**src/rtl/modred_pkg.sv**
```systemverilog
// Shared defaults and helpers for the modular-reduction final correction stage.
// Holds width/depth defaults, the almost-full margin and a clog2 helper.
package modred_pkg;

  localparam int DATA_SIZE_ARB_DEF = 32;
  localparam int W_SIZE_DEF        = 32;
  localparam int TAG_W_DEF         = 8;
  localparam int FIFO_DEPTH_DEF    = 4;

  // Two samples can be in flight in stage 1/stage 2 when upstream stops.
  localparam int AF_MARGIN = 2;

  function automatic int clog2(input int n);
    int r;
    r = 0;
    for (int i = 0; i < 31; i++)
      if ((1 << i) < n) r = i + 1;
    return r;
  endfunction

endpackage

```
**src/rtl/modred_out_fifo.sv**
```systemverilog
// Show-ahead output FIFO with occupancy count, full flag and sticky overflow.
// Ports: push/push_data in; valid/ready/head out; count, full, overflow status.
module modred_out_fifo
  import modred_pkg::*;
#(
  parameter int W     = 40,
  parameter int DEPTH = 4
) (
  input  logic                  clk,
  input  logic                  reset,
  input  logic                  push,
  input  logic [W-1:0]          push_data,
  output logic                  valid,
  input  logic                  ready,
  output logic [W-1:0]          head,
  output logic [clog2(DEPTH):0] count,
  output logic                  full,
  output logic                  overflow
);

  localparam int PW = clog2(DEPTH);
  localparam int CW = PW + 1;

  logic [W-1:0]  mem [DEPTH];
  logic [PW-1:0] wr_ptr;
  logic [PW-1:0] rd_ptr;
  logic          pop;
  logic          wr;

  assign valid = (count != '0);
  assign full  = (count == CW'(DEPTH));
  assign head  = mem[rd_ptr];
  assign pop   = valid & ready;
  // A simultaneous pop frees the slot, so a push into a full FIFO is kept.
  assign wr    = push & (~full | pop);

  always_ff @(posedge clk or posedge reset) begin
    if (reset) begin
      wr_ptr   <= '0;
      rd_ptr   <= '0;
      count    <= '0;
      overflow <= 1'b0;
      for (int i = 0; i < DEPTH; i++)
        mem[i] <= '0;
    end else begin
      if (wr) begin
        mem[wr_ptr] <= push_data;
        wr_ptr      <= wr_ptr + PW'(1);
      end
      if (pop)
        rd_ptr <= rd_ptr + PW'(1);
      case ({wr, pop})
        2'b10:   count <= count + CW'(1);
        2'b01:   count <= count - CW'(1);
        default: count <= count;
      endcase
      if (push & ~wr)
        overflow <= 1'b1;
    end
  end

endmodule

```
**src/rtl/modred_final_corr.sv**
```systemverilog
// Final conditional subtraction: maps C in [0,2q) to [0,q), tag carried along.
// Ports: q, in_*, out_* (show-ahead FIFO), fifo_count, almost_full, overflow;
// range_err is present only when MODRED_RANGE_CHK_EN is defined.
module modred_final_corr
  import modred_pkg::*;
#(
  parameter int DATA_SIZE_ARB = DATA_SIZE_ARB_DEF,
  parameter int IN_W          = DATA_SIZE_ARB + 1,
  parameter int TAG_W         = TAG_W_DEF,
  parameter int FIFO_DEPTH    = FIFO_DEPTH_DEF
) (
  input  logic                       clk,
  input  logic                       reset,
  input  logic [DATA_SIZE_ARB-1:0]   q,
  input  logic                       in_valid,
  input  logic [IN_W-1:0]            in_data,
  input  logic [TAG_W-1:0]           in_tag,
  output logic                       out_valid,
  input  logic                       out_ready,
  output logic [DATA_SIZE_ARB-1:0]   out_data,
  output logic [TAG_W-1:0]           out_tag,
  output logic [clog2(FIFO_DEPTH):0] fifo_count,
  output logic                       almost_full,
  output logic                       overflow
`ifdef MODRED_RANGE_CHK_EN
  ,
  output logic                       range_err
`endif
);

  localparam int CW = clog2(FIFO_DEPTH) + 1;
  localparam logic [CW-1:0] AF_LVL = CW'(FIFO_DEPTH - AF_MARGIN);

  logic                     v1;
  logic [IN_W-1:0]          x1;
  logic [IN_W:0]            d1;
  logic [TAG_W-1:0]         tag1;
  logic                     borrow;
  logic [DATA_SIZE_ARB-1:0] res;
  logic                     unused_bits;
  logic                     unused_full;

  always_ff @(posedge clk or posedge reset) begin
    if (reset) begin
      v1   <= 1'b0;
      x1   <= '0;
      d1   <= '0;
      tag1 <= '0;
    end else begin
      v1 <= in_valid;
      if (in_valid) begin
        x1   <= in_data;
        d1   <= {1'b0, in_data} - (IN_W+1)'(q);
        tag1 <= in_tag;
      end
    end
  end

  // Borrow means C < q, so C is already canonical.
  assign borrow = d1[IN_W];
  assign res    = borrow ? x1[DATA_SIZE_ARB-1:0]
                         : d1[DATA_SIZE_ARB-1:0];

  // Upper bits are zero for legal inputs; only the low word is used.
  assign unused_bits = ^{x1[IN_W-1:DATA_SIZE_ARB],
                         d1[IN_W-1:DATA_SIZE_ARB]};

`ifdef MODRED_RANGE_CHK_EN
  logic rng1;

  always_ff @(posedge clk or posedge reset) begin
    if (reset) begin
      rng1      <= 1'b0;
      range_err <= 1'b0;
    end else begin
      if (in_valid)
        rng1 <= (in_data >= {q, 1'b0});
      if (v1 & rng1)
        range_err <= 1'b1;
    end
  end
`endif

  modred_out_fifo #(
    .W     (DATA_SIZE_ARB + TAG_W),
    .DEPTH (FIFO_DEPTH)
  ) u_fifo (
    .clk       (clk),
    .reset     (reset),
    .push      (v1),
    .push_data ({res, tag1}),
    .valid     (out_valid),
    .ready     (out_ready),
    .head      ({out_data, out_tag}),
    .count     (fifo_count),
    .full      (unused_full),
    .overflow  (overflow)
  );

  assign almost_full = (fifo_count >= AF_LVL);

endmodule

```
**config.mk**
```make
export PLATFORM = ihp-sg13g2
export DESIGN_NAME = modred_final_corr
export DESIGN_NICKNAME = d
export VERILOG_FILES = /design/src/rtl/modred_pkg.sv /design/src/rtl/modred_out_fifo.sv /design/src/rtl/modred_final_corr.sv
export SDC_FILE = /design/constraint.sdc
export NUM_CORES = 1
export LEC_CHECK = 0
export ABC_AREA = 1
export BUFFER_PORTS_ARGS = -buffer_cell sg13g2_buf_4
export CAP_MARGIN = 20
export CORE_MARGIN = 20
export CORE_UTILIZATION = 45
export CTS_BUF_LIST = sg13g2_buf_8
export DETAILED_ROUTE_END_ITERATION = 10
export PLACE_DENSITY = 0.71
export SKIP_LAST_GASP = 1
export SLEW_MARGIN = 20
export SYNTH_ARGS = -nofsm -noshare
export SYNTH_HDL_FRONTEND = slang
export SYNTH_SLANG_ARGS = --single-unit
```
**constraint.sdc**
```tcl
create_clock -name clk -period 5.55 [get_ports clk]
set_input_delay 0.555 -clock clk [delete_from_list [all_inputs] [get_ports clk]]
set_output_delay 0.555 -clock clk [all_outputs]
set_load 0.02 [all_outputs]
```
==> metrics.md, run 1 <==
| Metric | Value |
|---|---|
| Result of the run | `completed` |
| Most common cell type on the critical path | `nand2_2` |
| Biggest cell delay along the critical path | `150 ps` |
| Highest-count cells in the layout ignoring fill and taps | `dfrbpq_1, nand2_1, a21oi_1` |
| Post-synthesis instance total | `1,262` |
| Largest delay contributor family on the critical path | `simple AND/OR/NAND/NOR gates` |
| Final count of pins violating max slew | `0` |
| Proportion of layout cells with a drive suffix above 1 | `0.146` |
| WL final | `39,400 um` |
| Count of pins on the block boundary | `between 100 and 150` |
| Clock input transition at the sequential cells of the worst setup and hold paths | `30 ps` |
| Combinational group share of total power | `0.302` |
| End of the worst hold path | `u_fifo.mem[45]$_DFFE_PP0P_` |
| Vias in the first global route | `9,515` |
| Count of endpoints failing hold in the final timing report | `0` |
| WL per Instance | `~26 um` |
| Source of the worst hold timing path | `u_fifo.mem[45]$_DFFE_PP0P_` |
| Register area share after synthesis | `0.546` |
| Final core occ | `0.526` |
| Core area | `around 47,000 um2` |
| Area of the die | `67,400 um2` |
| Aggregate negative setup slack | `0 ps` |
| Min cycle time layout | `approximately 2600 ps` |
| Achievable frequency | `390 MHz` |
| Sink count of the clock tree | `242` |
| Cell count of the worst hold path | `2` |
| Xor/xnor cell area share of the yosys netlist | `0.0268` |
| Element type at the critical path start | `input pin` |
| Static leakage | `between 1500 and 2000 nW` |
| Count of cell types in the netlist | `25` |
| Horizontal die dimension | `260 um` |
| Final Cell Area | `between 20,000 and 25,000 um2` |
| Critical-path maximum fanout | `3` |
| Proportion of synthesized area in mux cells | `0.108` |
| First-pass GRT wire length | `between 60,000 and 70,000 um` |
| Hold buffer count at CTS | `0` |
| Category of the critical setup timing path | `input pin to flop` |
| Final weighted congestion of routability-driven global placement | `between 0.5 and 0.6` |
| Total clock buffers created by CTS | `40` |
| Antenna cell count | `0` |
| Biggest area consumer among synthesized cells | `dfrbpq_1` |
| Average size of a mapped cell | `roughly 17 um2` |
| Simple-gate area share of the yosys netlist | `0.147` |
| Clock tree from TritonCTS | `done` |
| Reg2Reg Depth | `10` |
| Total power consumption of the routed design | `between 6 and 7 mW` |
| Pins over their fanout limit | `0` |
| Internal cell power | `between 4 and 5 mW` |
| Initial standard-cell utilization of the core | `0.459` |
| Number of warning messages in the yosys log | `1` |
| Global-route usage over all layers | `0.0770` |
| Leading post-synthesis cells by cell area | `dfrbpq_1, mux2_1, a21oi_1, nand2_1, nor2_1` |
| Summed instance area of the synthesized netlist | `around 22,000 um2` |
| Total grt overflow | `0` |
| Reg-to-Reg End | `u_fifo.mem[116]$_DFFE_PP0P_` |
| Post-DP HPWL | `30,900 um` |
| Total number of vias | `8,969` |
| Number of antenna violations at the first check in global routing | `0` |
| Sw power | `between 1.5 and 2 mW` |
| Vias per inst | `between 6 and 7` |
| CP Data Required Time | `about 5700 ps` |
| Max clock buf depth | `3` |
| Source of the worst register-to-register timing path | `u_fifo.count[0]$_DFFE_PP0P_` |
| Port Buffers | `around 120` |
| Final setup vio count | `0` |
| Fraction of power consumed by the clock network | `0.154` |
| Clk root buf | `buf_8` |
| Number of buffers inserted to repair setup after CTS | `0` |
| Quantity of gates resized following cts | `0` |
| Slew headroom | `0.848` |
| Number of remaining DRC errors | `0` |
| Largest family of logic cells by synthesized area | `simple AND/OR/NAND/NOR gates` |
| DR iter-0 viols | `roughly 370` |
| Min-Delay Path Class | `flop to flop` |
| Synthesized Nets | `~1,300` |
| Number of well-tap cells placed | `0` |
| Power per Cell Area | `about 260 nW/um2` |
| RSZ-0062 raised after global routing | `no` |
| Number of buffer and inverter stages on the critical path | `2` |
| Count of maximum capacitance violations | `0` |
| Fraction of power spent switching nets | `0.262` |
| Seq pwr share | `0.544` |
| Net count of the finished layout | `1,565` |
| Clock latency reported for the late side of the worst-skew pair | `between 200 and 300 ps` |
| Setup slack at placement | `around 2700 ps` |
| 1st-pass router iterations | `5` |
| Most common library cell in the layout ignoring fill and taps | `dfrbpq_1` |
| Share of Yosys cell area claimed by the top area cell type | `0.546` |
| Top_reg_cell synth | `dfrbpq_1` |
| Worst setup slack after layout | `2990 ps` |
| Share of the clock period used by the worst path after layout | `0.462` |
| Maximum number of pins on one net before global-route repair | `9` |
| Max H-tree Level | `3` |
| Worst setup skew after layout | `slightly below 5 ps` |
| Measured slew at the worst slew-check pin | `381 ps` |
| Placed instance area | `between 20,000 and 25,000 um2` |
| P&R area growth vs syn | `14.6%` |
| Number of rows created at floorplan | `between 50 and 60` |
| Max rail drop VDD | `~4 mV` |
| Arrival time at the worst endpoint | `2720 ps` |
| Cell type of the slowest stage on the worst timing path | `a21oi_2` |
| Number of antenna-violating nets in the routed design | `0` |
| Chip Height | `260 um` |
| Complex-gate fraction of the synthesized area | `0.123` |
| Critical path endpoint category | `flop` |
| Number of synthesized register bits | `roughly 240` |
| Register-to-register setup slack | `3320 ps` |
[sequential cells by signal (all words and copies together), names as in the netlist]
name,flops
u_fifo.mem,160
d1,33
x1,32
tag1,8
u_fifo.count,3
u_fifo.rd_ptr,2
u_fifo.wr_ptr,2
u_fifo.overflow,1
v1,1
[tightest hold or removal path: stages (launching register included)]
cell      delay [ps]
dfrbpq_1         180
nand2_1           40
o21ai_1           40
[power groups by stage]
| stage | Sequential, mW | Combinational, mW | Clock, mW |
|---|---|---|---|
| 4_1_cts | 3.47 | 1.96 | 0.990 |
| 2_1_floorplan | 3.45 | 1.21 | 0 |
| 5_1_grt | 3.51 | 2.13 | 1.05 |
| 6_report | 3.47 | 1.93 | 0.983 |
| 3_3_place_gp | 3.47 | 1.92 | 0 |
| 3_5_place_dp | 3.49 | 1.96 | 0 |
[metrics by stage]
step	hold slack (ps)	instances
6_report	294	1488
5_1_grt	306	1488
4_1_cts	292	1488
3_5_place_dp	281	1446
3_3_place_gp	277	1446
2_1_floorplan	268	1262
[routing by layer]
layer / wire length, um / share of wire / global-route usage / vias up
Metal5: 0 / 0 / 0 / -
Metal4: 485 / 0.012 / 0 / 0
Metal1: - / - / - / 4846
Metal2: 21200 / 0.54 / 0.188 / 4032
Metal3: 17800 / 0.45 / 0.126 / 91
[synth_stat cells, types with 20 or more instances]
master	n
dfrbpq_1	242
nand2_1	185
a21oi_1	179
nor2_1	131
mux2_1	129
inv_1	85
buf_1	69
o21ai_1	59
nand2_2	46
a22oi_1	44
nand2b_1	20
xnor2_1	20
xor2_1	20
[cell type report]
type	count	area (um2)
Multi-Input combinational cell	858	8780
Inverter	90	503
Fill cell	2637	22400
Clock buffer	41	967
Timing Repair Buffer	256	2740
Clock inverter	1	18.1
Sequential cell	242	11900
[how the worst max path moves through the flow]
stage | cells past startpoint | start | slack [ps] | end
5_1_grt | 38 | in_data[0] | 2740 | d1[31]$_DFFE_PP0P_
3_5_place_dp | 38 | in_data[0] | 2660 | d1[31]$_DFFE_PP0P_
4_1_cts | 38 | in_data[0] | 2950 | d1[31]$_DFFE_PP0P_
6_report | 38 | in_data[0] | 2990 | d1[31]$_DFFE_PP0P_
3_3_place_gp | 38 | in_data[0] | 2680 | d1[31]$_DFFE_PP0P_
2_1_floorplan | 1 | reset | 700 | d1[0]$_DFFE_PP0P_
[kinds of logic after synthesis]
logic type                after synthesis
and+or+nand+nor                       405
AOI/OAI and AO/OA                     284
DFF                                   242
buffers and inverters                 162
muxes                                 129
xor gates and xnor gates               40
No activity file was read; power rests on OpenSTA's default activity.
==> inputs of run 2 (changes only) <==
Clock period 5.55 ns to 2.5 ns, I/O delays scaled along.
==> run 2 against run 1 <==
Cell count rose by 0.81%. Clock-buffer cell count did not move. Sequential share of layout area fell by 0.25 points. Largest power group unchanged.
==> metrics.md, run 2 (synthesized netlist as in run 1, its figures left out) <==
| Metric | Value |
|---|---|
| Result of the run | `completed` |
| Antenna cell count | `0` |
| Achievable frequency | `451 MHz` |
| WL final | `40,300 um` |
| Count of fill cells added during filler insertion | `between 2,000 and 3,000` |
| Cell type of the slowest stage on the worst timing path | `nand2_2` |
| Number of buffers inserted to repair setup after CTS | `0` |
| Total clock buffers created by CTS | `40` |
| Measured slew at the worst slew-check pin | `about 400 ps` |
| Clock tree from TritonCTS | `done` |
| P&R area growth vs syn | `15.2%` |
| Sink count of the clock tree | `about 240` |
| Number of remaining DRC errors | `0` |
| Largest registers in the final layout | `u_fifo.mem (160), d1 (33), x1 (32)` |
| Placed instance area | `~24,000 um2` |
| Max rail drop VDD | `about 21 mV` |
| Number of rows created at floorplan | `57` |
| Final setup vio count | `0` |
| Final hold slack | `136 ps` |
| Min-Delay Path Class | `input pin to flop` |
| Pins over their fanout limit | `0` |
| Horizontal die dimension | `between 200 and 300 um` |
| Hold buffer count at CTS | `0` |
| Worst setup skew after layout | `~14 ps` |
| Vias in the first global route | `~9,600` |
| Count of endpoints failing hold in the final timing report | `0` |
| Number of flip-flops in the largest register | `160` |
| Routed length on Metal4 | `between 200 and 300 um` |
| Final count of pins violating max slew | `0` |
| Final weighted congestion of routability-driven global placement | `approximately 0.52` |
| Clk root buf | `buf_8` |
| Number of well-tap cells placed | `0` |
| Count of pins on the block boundary | `about 120` |
| Largest Register | `u_fifo.mem` |
| Port Buffers | `approximately 120` |
| Most common cell type on the critical path | `nand2_2` |
| DR iter-0 viols | `around 320` |
| CP Data Required Time | `2670 ps` |
| Sw power | `3.72 mW` |
| RSZ-0062 raised after global routing | `no` |
| Seq pwr share | `0.543` |
| Post-DP HPWL | `31,500 um` |
| Proportion of layout cells with a drive suffix above 1 | `0.153` |
| WL per Instance | `26.9 um` |
| Metal2 Routed Length | `between 20,000 and 25,000 um` |
| Fraction of power consumed by the clock network | `0.153` |
| Total number of vias | `9,079` |
| Static leakage | `1550 nW` |
| Max H-tree Level | `3` |
| Critical-path maximum fanout | `2` |
| Core area | `between 40,000 and 50,000 um2` |
| Chip Height | `around 260 um` |
| Most common library cell in the layout ignoring fill and taps | `dfrbpq_1` |
| Element type at the critical path start | `input pin` |
| Min cycle time layout | `approximately 2200 ps` |
| Combinational group share of total power | `0.304` |
| Global-route usage over all layers | `0.0780` |
| Worst setup slack after layout | `about 280 ps` |
| Highest-count cells in the layout ignoring fill and taps | `dfrbpq_1, nand2_1, a21oi_1` |
| Initial standard-cell utilization of the core | `0.459` |
| Final Cell Area | `25,000 um2` |
| Metal3 wire len | `between 15,000 and 20,000 um` |
| Net count of the finished layout | `between 1,500 and 2,000` |
| Final core occ | `0.529` |
| Power per Cell Area | `around 570 nW/um2` |
| Clock latency reported for the late side of the worst-skew pair | `roughly 280 ps` |
| Number of antenna-violating nets in the routed design | `0` |
| Critical path endpoint category | `flop` |
| Final std cells w/o fill | `1,500` |
| Quantity of gates resized following cts | `0` |
| Clock input transition at the sequential cells of the worst setup and hold paths | `about 30 ps` |
| Vias per inst | `between 6 and 7` |
| 1st-pass router iterations | `4` |
| Share of the clock period used by the worst path after layout | `0.887` |
| Category of the critical setup timing path | `input pin to flop` |
| Number of antenna violations at the first check in global routing | `0` |
| Aggregate negative setup slack | `0 ps` |
| Maximum number of pins on one net before global-route repair | `9` |
| Biggest cell delay along the critical path | `110 ps` |
| Max clock buf depth | `3` |
| Placed insts | `1,458` |
| Slew headroom | `0.842` |
| Total power consumption of the routed design | `about 14 mW` |
| Internal cell power | `roughly 10 mW` |
| Arrival time at the worst endpoint | `~2400 ps` |
| Fraction of power spent switching nets | `0.262` |
| Count of maximum capacitance violations | `0` |
| First-pass GRT wire length | `63,200 um` |
| Setup slack at placement | `-58.0 ps` |
| Area of the die | `around 67,000 um2` |
| Total grt overflow | `0` |
==> run 2: final timing paths <==
path / start / to / slack [ps] / depth (start not counted)
hold / removal: in_data[26] / x1[26]$_DFFE_PP0P_ / 140 / 3
setup / recovery: in_data[1] / d1[31]$_DFFE_PP0P_ / 280 / 38
max in group asynchronous: reset / u_fifo.mem[60]$_DFFE_PP0P_ / 1490 / 6
setup reg to reg: u_fifo.count[0]$_DFFE_PP0P_ / u_fifo.mem[84]$_DFFE_PP0P_ / 670 / 11
min in group asynchronous: reset / u_fifo.mem[154]$_DFFE_PP0P_ / 230 / 2
hold reg to reg: u_fifo.overflow$_DFFE_PP0P_ / u_fifo.overflow$_DFFE_PP0P_ / 280 / 1
==> run 2: layout make-up <==
class / count / area, um2 / area share
Inverter: 90 / 508 / 0.0203
Clock buffer: 41 / 967 / 0.0387
Sequential cell: 242 / 11900 / 0.474
Multi-Input combinational cell: 858 / 8780 / 0.351
Timing Repair Buffer: 268 / 2870 / 0.115
Clock inverter: 1 / 18.1 / 0.000726
==> run 2: power by group through the flow <==
| stage | logic (mW) | registers [mW] | clock network, mW |
|---|---|---|---|
| after floorplan | 2.70 | 7.59 | 0 |
| after global placement | 4.28 | 7.70 | 0 |
| after detailed placement | 4.36 | 7.74 | 0 |
| after CTS | 4.37 | 7.70 | 2.20 |
| after global routing | 4.75 | 7.80 | 2.33 |
| final | 4.31 | 7.70 | 2.18 |
==> run 2: critical path: cells and delay by family <==
| kind | cells | cell delay, ps |
|---|---|---|
| XOR/XNOR | 1 | 100 |
| AND/OR/NAND/NOR | 34 | 1850 |
| AO/OA/AOI/OAI | 1 | 100 |
| buffers and inverters | 2 | 100 |
==> run 2: routing by layer <==
layer	global-route usage	part of all wire	vias up
Metal3	0.128	0.45	69
Metal5	0	0.00017	-
Metal1	-	-	4860
Metal2	0.190	0.54	4148
Metal4	0	0.0074	2
